**src/rtl/uart_rx_fifo.sv**
```systemverilog
// uart_rx_fifo: 16x-oversampled UART receiver feeding a self-draining byte FIFO
module uart_rx_fifo #(
  parameter int CLK_FREQ   = 100_000_000,
  parameter int BAUD       = 9600,
  parameter int FIFO_DEPTH = 8
) (
  input  logic       clk,
  input  logic       reset,
  input  logic       rx,
  output logic       empty,
  output logic [7:0] pop_data,
  output logic       rx_done
);
  localparam int DIV = CLK_FREQ / (BAUD * 16);
  localparam int DW  = DIV > 1 ? $clog2(DIV) : 1;
  localparam int AW  = $clog2(FIFO_DEPTH);
  typedef enum logic [1:0] {IDLE, START, DATA, STOP} state_t;
  state_t          state;
  logic            rx_meta, rx_sync;
  logic [DW-1:0]   div_cnt;
  logic            tick;
  logic [3:0]      tick_cnt;
  logic [2:0]      bit_cnt;
  logic [7:0]      shreg;
  logic [7:0]      mem [FIFO_DEPTH];
  logic [AW-1:0]   wr_ptr, rd_ptr;
  logic [AW:0]     count, count_nxt;
  logic            push, pop;
  assign tick      = div_cnt == DW'(DIV - 1);
  assign push      = rx_done && (count != (AW+1)'(FIFO_DEPTH));
  assign pop       = |count;
  assign count_nxt = count + (AW+1)'(push) - (AW+1)'(pop);
  // two-flop synchronizer on the serial line, idling high
  always_ff @(posedge clk or negedge reset)
    if (!reset) begin
      rx_meta <= 1'b1;
      rx_sync <= 1'b1;
    end else begin
      rx_meta <= rx;
      rx_sync <= rx_meta;
    end
  // free-running divider producing the 16x oversample tick
  always_ff @(posedge clk or negedge reset)
    if (!reset) div_cnt <= '0;
    else        div_cnt <= tick ? '0 : div_cnt + 1'b1;
  // receive FSM: mid-bit sampling, LSB first, rx_done only on a good stop bit
  always_ff @(posedge clk or negedge reset)
    if (!reset) begin
      state    <= IDLE;
      tick_cnt <= '0;
      bit_cnt  <= '0;
      shreg    <= '0;
      rx_done  <= 1'b0;
    end else begin
      rx_done <= 1'b0;
      case (state)
        IDLE: if (!rx_sync) begin
          state    <= START;
          tick_cnt <= '0;
        end
        START: if (tick) begin
          if (tick_cnt == 4'd7) begin
            state    <= rx_sync ? IDLE : DATA;
            tick_cnt <= '0;
            bit_cnt  <= '0;
          end else tick_cnt <= tick_cnt + 4'd1;
        end
        DATA: if (tick) begin
          if (tick_cnt == 4'd15) begin
            shreg   <= {rx_sync, shreg[7:1]};
            bit_cnt <= bit_cnt + 3'd1;
            if (bit_cnt == 3'd7) state <= STOP;
          end
          tick_cnt <= tick_cnt + 4'd1;
        end
        STOP: if (tick) begin
          if (tick_cnt == 4'd15) begin
            rx_done <= rx_sync;
            state   <= IDLE;
          end
          tick_cnt <= tick_cnt + 4'd1;
        end
        default: state <= IDLE;
      endcase
    end
  // FIFO storage, written with the completed byte on rx_done when not full
  always_ff @(posedge clk)
    if (push) mem[wr_ptr] <= shreg;
  // FIFO pointers and occupancy; pops every cycle the FIFO holds data
  always_ff @(posedge clk or negedge reset)
    if (!reset) begin
      wr_ptr   <= '0;
      rd_ptr   <= '0;
      count    <= '0;
      empty    <= 1'b1;
      pop_data <= 8'h00;
    end else begin
      if (push) wr_ptr <= wr_ptr + 1'b1;
      if (pop) begin
        rd_ptr   <= rd_ptr + 1'b1;
        pop_data <= mem[rd_ptr];
      end
      count <= count_nxt;
      empty <= count_nxt == '0;
    end
endmodule

```
**config.mk**
```make
export PLATFORM = ihp-sg13g2
export DESIGN_NAME = uart_rx_fifo
export DESIGN_NICKNAME = d
export VERILOG_FILES = /design/src/rtl/uart_rx_fifo.sv
export SDC_FILE = /design/constraint.sdc
export NUM_CORES = 1
export LEC_CHECK = 0
export BUFFER_PORTS_ARGS = -buffer_cell sg13g2_buf_4
export CORE_AREA = 18 18 159 162
export DETAILED_ROUTE_END_ITERATION = 8
export DIE_AREA = 0 0 177 180
export MAX_ROUTING_LAYER = Metal4
export PLACE_DENSITY = 0.79
export RECOVER_POWER = 50
export SLEW_MARGIN = 20
export SYNTH_ARGS = -nofsm -noshare
export SYNTH_HDL_FRONTEND = slang
export SYNTH_SLANG_ARGS = --single-unit
```
**constraint.sdc**
```tcl
create_clock -name clk -period 1.3 [get_ports clk]
set_clock_uncertainty 0.2 [all_clocks]
set_input_delay 0.065 -clock clk [delete_from_list [all_inputs] [get_ports clk]]
set_output_delay 0.065 -clock clk [all_outputs]
set_load 0.05 [all_outputs]
```
==> out/results.txt, run 1 <==
Worst Hold Path EP: pop_data[4]
Sequential standard cell area: 0.00554 mm^2
Critical path endpoint category: register
Crit-path cells: or3_2 > o21ai_1 > buf_2 > nor4_2 > buf_8 > mux2_1
Slew Limit Fails: 0
RSZ-0062 raised after global routing: true
Maximum clock path buffer count: 3
Arr. time, crit path: 1.36 ns
Antenna violations before repair: 0
Worst-case reg-to-reg path depth: 6
CTS tree: done
Critical path class: register to register
GRT Max-Usage Layer: Metal2
CTS sink count: 113
DRC: 0
First-pass GRT wire length: 25200 um
Dpl cells: 521
Drt pass-1 iters: 4
Maximum vdd ir drop: 0.00827 V
Minimum clock period: 1.33 ns
Routability Congestion: 0.581
Synth area leader: dfrbpq_1
Metal4 routed WL: 307 um
CP max stage delay: 0.19 ns
Max-fanout violation count: 1
Effective utilization at floorplan: 49.7%
Row Count: 37
Detail Route Antenna Nets: 0
Mapped Cells: 426
TAP cells: 0
P&R area growth vs syn: 26.1%
TritonCTS Buffers: 49
Vias in the first global route: 3857
Hpwl dp: 10200 um
Die Y: 180 um
Final Util: 62.7%
CTS Root Cell: buf_8
Placeable Area: 0.0197 mm^2
Top cell type's share of synthesized area: 56.6%
Synth Flop Type: dfrbpq_1
Vias per inst: 6.01
CP max-delay cell: dfrbpq_2
Area of the multi-input gates: 0.00363 mm^2
Hold wc startpoint: pop_data[4]
Static Leak: 562 nW
Outcome: finished, violations left
# setup viols final: 24
Die ar.: 0.0319 mm^2
Detail Route Metal3 WL: 6500 um
Via Count: 3598
GR Util All Layers: 9.39%
Worst EP required: 1.34 ns
Max Fclk: 0.754 GHz
Total Wirelength: 15600 um
RR Endpoint: mem[6][1]
Max-slew headroom: 90.4%
Ys Warns: 1
Worst min path class: register to register
Startpoint Class: register
Hold Path Stages: 2
Hold Vio Cnt, Final: 0
Worst R2R Start: count[2]
Metal3 Use GR: 10.4%
WL/cell: 26.0 um
Post-Layout Cell Count: 599
Fraction of layout cells with a size suffix above 1: 17.9%
Die width: 177 um
Synth Register Bits: 113
Antenna diode count: 0
Fin crit share: 102%
Avg Synthesized Cell Area: 23.0 um^2
Netlist cell types: 34
Htree depth: 5
Power Density: 797 mW/mm^2
Layout fillers: 901
Sequential area share after synthesis: 56.6%
Max Cap Viol: 0
Total grt overflow: 0
Iteration-0 DRC count of the detailed router: 159
Synthesized area: 0.00978 mm^2
Largest net degree at the start of global routing: 17
Failing checks: max-fanout violations, negative setup slack
Reg2Reg Setup Slack: -0.03 ns
Metal4 usage: 0%
Metal2 WL: 8790 um
Metal2 usage: 17.5%
Clock Latency Late Sink: 0.36 ns
Number of I/O port buffers: 12
Final setup margin: -0.0256 ns
CP max FO: 8
Top post-synthesis cells by area: dfrbpq_1, mux2_1, mux4_1
Worst-path clk slew: 0.02 ns
Layout Nets: 589
I/O pins: 13
Slew at the pin with the worst max-slew slack: 0.242 ns
Dpl ws: -0.0572 ns
Fin Setup TNS: -0.315 ns
-- kinds of logic (layout without fill, tap and decap cells) --
group           after synthesis  in the layout  share of synthesized area (%)
flops                       113            113                           56.6
mux                          89             89                           19.8
other cells                   1             64                         0.0742
buf+inv                      59            169                           6.62
xor+xnor                     14             14                           2.08
compound gates               47             47                           4.64
simple gates                103            103                           10.2
-- how the worst max path moves through the flow --
stage                 to  slack (ns)      from
2_1_floorplan  mem[3][0]        0.06   rx_done
3_3_place_gp   mem[4][1]       -0.03  count[2]
3_5_place_dp   mem[4][0]       -0.06  count[1]
4_1_cts        mem[0][4]        0.01  count[1]
5_1_grt        mem[2][7]       -0.12  count[2]
6_report       mem[6][1]       -0.03  count[2]
-- critical path: cells and delay by family, from the launching register on --
kind / cells / cell delay [ns]
flops: 1 / 0.19
simple gates: 2 / 0.25
compound gates: 1 / 0.16
buf+inv: 2 / 0.27
mux: 1 / 0.14
-- power by group --
group / switching, mW / internal, mW
logic: 0.0467 / 0.0123
registers: 0.00193 / 4.70
clock network: 1.41 / 3.67
total: 1.46 / 8.38
-- final cells by class --
type                            count  area share, %
Clock inverter                     15          0.662
Clock buffer                       49           12.2
Tie cell                           64           3.76
Sequential cell                   113           44.9
Multi-Input combinational cell    253           29.4
Timing Repair Buffer               89           8.31
Inverter                           16          0.735
-- cells in the mapped netlist (6+ instances only) --
library cell,instances
mux4_1,16
nor3_1,8
inv_1,14
nand4_1,12
xnor2_1,11
buf_1,13
nor4_1,6
o21ai_1,25
mux2_1,73
buf_4,11
nand2_1,24
buf_2,10
buf_8,9
nor2b_1,12
nand3_1,8
a21oi_1,15
dfrbpq_1,113
nor2_1,12
-- registers in the layout, summed over array words and instances, names as in the netlist, 2 cells and up --
register  count
mem          64
div_cnt      10
state         2
shreg         8
tick_cnt      4
bit_cnt       3
pop_data      8
wr_ptr        3
rd_ptr        3
count         4
-- routing by layer --
| metal | part of all wire [%] | vias to the layer above |
|---|---|---|
| Metal1 | - | 1888 |
| Metal2 | 56 | 1643 |
| Metal3 | 42 | 67 |
| Metal4 | 2.0 | 0 |
| Metal5 | 0 | - |
-- layout by cell type, fill, tap and decap left out, types with 2 or more instances in the layout --
cell	synthesis	final
a21oi_1	15	15
a221oi_1	3	3
a22oi_1	3	3
and2_1	4	4
and3_1	2	2
and4_1	4	3
buf_1	13	48
buf_16	0	16
buf_2	10	8
buf_4	11	15
buf_8	9	46
dfrbpq_1	113	111
dfrbpq_2	0	2
dlygate4sd3_1	0	4
inv_1	14	29
inv_2	2	2
mux2_1	73	73
mux4_1	16	16
nand2_1	24	23
nand3_1	8	8
nand4_1	12	12
nor2_1	12	9
nor2_2	1	4
nor2b_1	12	9
nor2b_2	0	3
nor3_1	8	6
nor3_2	1	3
nor4_1	6	6
nor4_2	4	4
o21ai_1	25	25
or2_1	2	2
tiehi	1	64
xnor2_1	11	11
xor2_1	3	3
-- metrics by stage --
| stage | hold WS, ns | instance area [um^2] | power (mW) |
|---|---|---|---|
| floorplan | -0.0842 | 10200 | 4.75 |
| global placement | -0.0140 | 10500 | 4.78 |
| detailed placement | -0.0117 | 10500 | 4.79 |
| CTS | 0.0910 | 12200 | 9.87 |
| global route | 0.106 | 12300 | 10.1 |
| finish | 0.0850 | 12300 | 9.84 |
-- timing repair --
action | CTS | global route
setup endpoints to repair | 52 | 79
setup buffers | 1 | 9
hold buffers | 4 | 0
pin swaps | 1 | 8
resized for setup | 3 | 15
cloned | 0 | 0
hold endpoints to repair | 25 | 0
(Power assumes the default switching activity.)
==> run 2: changes to the inputs <==
- CTS_BUF_LIST: not set -> sg13g2_buf_4
- CTS_CLUSTER_SIZE: not set -> 4
==> out/results.txt, run 2 (synthesis gave the netlist of run 1 again) <==
Maximum clock path buffer count: 3 (unchanged)
I/O pins: 13 (unchanged)
Effective utilization at floorplan: 49.7% (unchanged)
GRT Max-Usage Layer: Metal2
Outcome: finished, violations left
Vias in the first global route: 3816 (-1.1%)
Arr. time, crit path: 1.32 ns (-0.04 ns)
Crit-path cells: or3_2 > o21ai_1 > buf_2 > nor4_2 > buf_8 > mux2_1
Vias per inst: 5.96 (-0.73%)
Failing checks: max-fanout violations
Htree depth: 5 (unchanged)
Hold Vio Cnt, Final: 0 (unchanged)
Iteration-0 DRC count of the detailed router: 189 (+19%)
Largest regs: mem: 64 flops, div_cnt: 10 flops
Largest register FFs: 64 (unchanged)
Total grt overflow: 0 (unchanged)
Clock Latency Late Sink: 0.38 ns (+0.02 ns)
TritonCTS Buffers: 49 (unchanged)
Critical path endpoint category: register
Antenna violations before repair: 0 (unchanged)
Minimum clock period: 1.27 ns (-0.0546 ns)
Power Density: 619 mW/mm^2 (-22%)
Largest net degree at the start of global routing: 17 (unchanged)
Fraction of layout cells with a size suffix above 1: 17.7% (-0.19 points)
Worst-path clk slew: 0.03 ns (about the same)
Commonest cells after routing, fill and taps aside: dfrbpq_1, mux2_1, tiehi
Routability Congestion: 0.581 (unchanged)
Slew at the pin with the worst max-slew slack: 0.239 ns (-0.00216 ns)
Fin crit share: 97.8% (-4.2 points)
Die width: 177 um (unchanged)
Metal3 Use GR: 10.4% (unchanged)
Worst min path class: register to register
GR Util All Layers: 8.97% (-0.42 points)
DRC: 0 (unchanged)
Via Count: 3542 (-1.6%)
Max Cap Viol: 0 (unchanged)
Startpoint Class: register
Die Y: 180 um (unchanged)
Commonest non-fill, non-tap cell in the layout: dfrbpq_1
Detail Route Antenna Nets: 0 (unchanged)
# setup viols final: 0 (-100%)
Max-fanout violation count: 1 (unchanged)
Slew Limit Fails: 0 (unchanged)
Reg2Reg Setup Slack: 0.03 ns (+0.05 ns)
CP max FO: 8 (unchanged)
P&R area growth vs syn: 17.5%
Antenna diode count: 0 (unchanged)
Placeable Area: 0.0197 mm^2 (unchanged)
RSZ-0062 raised after global routing: true
First-pass GRT wire length: 24200 um (-3.9%)
Hpwl dp: 10200 um (unchanged)
Metal4 usage: 0% (unchanged)
Max Fclk: 0.787 GHz (+4.3%)
Number of I/O port buffers: 12 (unchanged)
CTS tree: done
TAP cells: 0 (unchanged)
CP max-delay cell: dfrbpq_2
Metal2 usage: 16.2% (-1.4 points)
CTS sink count: 113 (unchanged)
Dpl ws: -0.0572 ns (unchanged)
Largest Register: mem
Max-slew headroom: 90.5% (about the same)
Fin Setup TNS: 0 ns (+0.315 ns)
Maximum vdd ir drop: 0.00468 V (-43%)
Total Wirelength: 14600 um (-6.1%)
Die ar.: 0.0319 mm^2 (unchanged)
CTS Root Cell: buf_4
Worst EP required: 1.35 ns (about the same)
Final setup margin: 0.0290 ns (+0.0546 ns)
WL/cell: 24.6 um (-5.3%)
Row Count: 37 (unchanged)
Critical path class: register to register
CP max stage delay: 0.19 ns (about the same)
Static Leak: 584 nW (+3.9%)
Drt pass-1 iters: 4 (unchanged)
Layout Nets: 584 (-0.85%)
==> run 2: changes by cell type in the layout (fill, tap and decap cells not counted), sizes merged <==
cell | before | now
buf | 133 | 128
==> run 2: where the power goes <==
group | internal (mW) | switching [mW]
Clock | 1.40 | 0.967
Combinational | 0.0123 | 0.0460
Sequential | 4.68 | 0.00195
==> run 2: final cells by class <==
class / instances / area (um^2)
multi-input cells: 253 / 3630
clock buffers: 49 / 711
tie cells: 64 / 464
inverters: 16 / 90.7
repair buffers: 84 / 982
clock inverters: 15 / 81.6
fillers: 976 / 8170
flip-flops and latches: 113 / 5540
==> run 2: path summary, 6_finish.rpt <==
check                             from  depth (start not counted)           to
max                           count[1]                          6    mem[0][2]
min                        pop_data[4]                          2  pop_data[4]
max reg2reg                   count[1]                          6    mem[0][2]
min reg2reg                pop_data[4]                          2  pop_data[4]
max in group asynchronous        reset                          4     shreg[5]
min in group asynchronous        reset                          2     shreg[2]
==> run 2: critical path: cells and delay by family, from the launching register on <==
kind / cells / cell delay [ns]
AO/OA/AOI/OAI: 1 / 0.14
multiplexers: 1 / 0.13
flip-flops: 1 / 0.19
AND/OR/NAND/NOR: 2 / 0.23
buffers and inverters: 2 / 0.26
==> run 2: metrics by stage <==
step                      power [mW]  instance area [um^2]  instances  util, %  hold WS [ns]
after floorplan                 4.75                 10200        489        -       -0.0842
after global placement          4.78                 10500        521     53.6       -0.0140
after detailed placement        4.79                 10500        521     53.6       -0.0117
after CTS                       7.14                 11400        590     58.1        0.0882
after global routing            7.34                 11500        594     58.5         0.110
final                           7.11                 11500        594     58.5        0.0873
==> run 2: metal layers <==
metal   part of all wire, %  vias up  routed length, um
Metal1                    -     1882                  -
Metal4                  1.8        0                263
Metal3                   44       58               6410
Metal5                    0        -                  0
Metal2                   54     1602               7970
==> run 2: timing repair <==
action | in CTS | in global routing
gates resized for setup | 2 | 14
setup endpoints to repair | 56 | 77
setup buffers | 1 | 4
pin swaps | 1 | 10
hold endpoints to repair | 25 | 0
hold buffers | 4 | 0
==> run 3: changes to the inputs <==
- PLACE_DENSITY: 0.79 -> not set
- PLACE_DENSITY_LB_ADDON: not set -> 0.2
==> out/results.txt, run 3 (synthesis gave the netlist of run 1 again) <==
TAP cells: 0 (unchanged)
Commonest cells after routing, fill and taps aside: dfrbpq_1, mux2_1, buf_4, tiehi, buf_1
CP max-delay cell: nand4_1
Die width: 177 um (unchanged)
WL/cell: 24.7 um (+0.13%)
Fraction of layout cells with a size suffix above 1: 18.6% (+0.91 points)
Largest Register: mem
Area of the multi-input gates: 0.00363 mm^2 (about the same)
DRC: 0 (unchanged)
DP Area: 0.0105 mm^2 (-0.19%)
Die ar.: 0.0319 mm^2 (unchanged)
RSZ-0062 raised after global routing: true
Antenna diode count: 0 (unchanged)
Critical path class: register to register
Minimum clock period: 1.25 ns (-0.0167 ns)
Hpwl dp: 10400 um (+2.7%)
Static Leak: 579 nW (-0.90%)
Final Util: 59.2% (+0.73 points)
Vias in the first global route: 3762 (-1.4%)
Max Cap Viol: 0 (unchanged)
Post-route cell area: 0.0116 mm^2 (+1.2%)
Sequential fraction of design power: 65.7% (-0.2 points)
Htree depth: 5 (unchanged)
Clock Latency Late Sink: 0.38 ns (about the same)
Slew Limit Fails: 0 (unchanged)
Effective utilization at floorplan: 49.7% (unchanged)
Worst min path class: register to register
Worst EP required: 1.35 ns (about the same)
Total Wirelength: 15000 um (+2.5%)
Antenna violations before repair: 0 (unchanged)
CTS Root Cell: buf_4
Outcome: finished, violations left
Slew at the pin with the worst max-slew slack: 0.295 ns (+0.0554 ns)
Crit-path cells: buf_2 > nor3_2 > a21oi_2 > nand4_1 > buf_8 > mux2_1
Max Fclk: 0.797 GHz (+1.3%)
Comb pwr share: 0.8% (about the same)
Arr. time, crit path: 1.31 ns (about the same)
Hold Vio Cnt, Final: 0 (unchanged)
Power Density: 612 mW/mm^2 (-1.0%)
Total grt overflow: 0 (unchanged)
# setup viols final: 0 (unchanged)
Largest net degree at the start of global routing: 17 (unchanged)
Startpoint Class: register
Layout fillers: 964 (-1.2%)
Number of I/O port buffers: 12 (unchanged)
Detail Route Antenna Nets: 0 (unchanged)
Post-Layout Cell Count: 608 (+2.4%)
Layout Nets: 598 (+2.4%)
Maximum vdd ir drop: 0.00628 V (+34%)
P&R area growth vs syn: 19.0%
Largest register FFs: 64 (unchanged)
First-pass GRT wire length: 24000 um (-1.1%)
Max-slew headroom: 88.2% (-2.2 points)
I/O pins: 13 (unchanged)
Sequential standard cell area: 0.00554 mm^2 (about the same)
Routability Congestion: 0.558 (-4.0%)
Largest regs: mem: 64 flops, div_cnt: 10 flops
Worst-case reg-to-reg path depth: 6 (unchanged)
Via Count: 3595 (+1.5%)
Vias per inst: 5.91 (-0.84%)
GR Util All Layers: 8.95% (-0.021 points)
Hold Path Stages: 2 (unchanged)
Placeable Area: 0.0197 mm^2 (unchanged)
CTS sink count: 113 (unchanged)
Reg2Reg Setup Slack: 0.05 ns (+0.02 ns)
Clock power share: 33.5% (+0.2 points)
Hold WS: 0.0825 ns (-0.00476 ns)
Max-fanout violation count: 1 (unchanged)
Dpl cells: 526 (+0.96%)
Dpl ws: -0.173 ns (-0.116 ns)
Switching power: 1.03 mW (+1.4%)
Sw Share: 14.4% (+0.17 points)
Iteration-0 DRC count of the detailed router: 144 (-24%)
Failing checks: max-fanout violations
Final setup margin: 0.0457 ns (+0.0167 ns)
Fin crit share: 96.5% (-1.3 points)
Die Y: 180 um (unchanged)
Internal power: 6.10 mW (about the same)
Worst-path clk slew: 0.03 ns (about the same)
Maximum clock path buffer count: 3 (unchanged)
CTS tree: done
Commonest non-fill, non-tap cell in the layout: dfrbpq_1
Drt pass-1 iters: 4 (unchanged)
TritonCTS Buffers: 49 (unchanged)
Critical path endpoint category: register
CP max FO: 8 (unchanged)
Row Count: 37 (unchanged)
CP max stage delay: 0.20 ns (about the same)
run 3: layout make-up:
type / count / share of cell area (%)
Clock inverter: 15 / 0.701
Tie cell: 64 / 3.99
Clock buffer: 49 / 6.11
Multi-Input combinational cell: 253 / 31.2
Timing Repair Buffer: 98 / 9.63
Inverter: 16 / 0.795
Sequential cell: 113 / 47.6
run 3: stage by stage:
step | TNS [ns] | power (mW)
global route | -0.402 | 7.36
finish | 0 | 7.13
floorplan | 0 | 4.75
detailed placement | -2.92 | 4.78
global placement | -1.76 | 4.78
CTS | -0.00129 | 7.16
run 3: power by group through the flow:
| stage | Sequential (mW) | Clock, mW | Combinational [mW] |
|---|---|---|---|
| after floorplan | 4.73 | 0 | 0.0189 |
| after global placement | 4.73 | 0 | 0.0491 |
| after detailed placement | 4.73 | 0 | 0.0499 |
| after CTS | 4.68 | 2.42 | 0.0572 |
| after global routing | 4.68 | 2.61 | 0.0662 |
| final | 4.69 | 2.39 | 0.0576 |
run 3: final timing paths:
check,start,endpoint
setup / recovery,count[0],mem[3][0]
hold / removal,pop_data[2],pop_data[2]
setup reg to reg,count[0],mem[3][0]
hold reg to reg,pop_data[2],pop_data[2]
max in group asynchronous,reset,div_cnt[2]
min in group asynchronous,reset,rd_ptr[2]
run 3: layer usage:
metal | GRT usage (%) | routed length [um] | share of wire (%) | up-vias
Metal1 | - | - | - | 1908
Metal2 | 15.9 | 8100 | 54 | 1639
Metal3 | 10.6 | 6740 | 45 | 48
Metal4 | 0 | 163 | 1.1 | 0
Metal5 | - | 0 | 0 | -
run 3: worst max-delay path: cells and delay by family, from the launching register on:
kind	cells	cell delay, ns
AND/OR/NAND/NOR	2	0.24
flip-flops	1	0.18
buffers and inverters	2	0.24
AO/OA/AOI/OAI	1	0.13
multiplexers	1	0.13
run 3: repair_timing:
action                                  CTS  global route
endpoints found under the setup margin   64            65
pin swaps                                 5             9
gates resized for setup                   4            24
hold buffers                              4             0
hold endpoints to repair                 24             0
setup buffers                             3            12
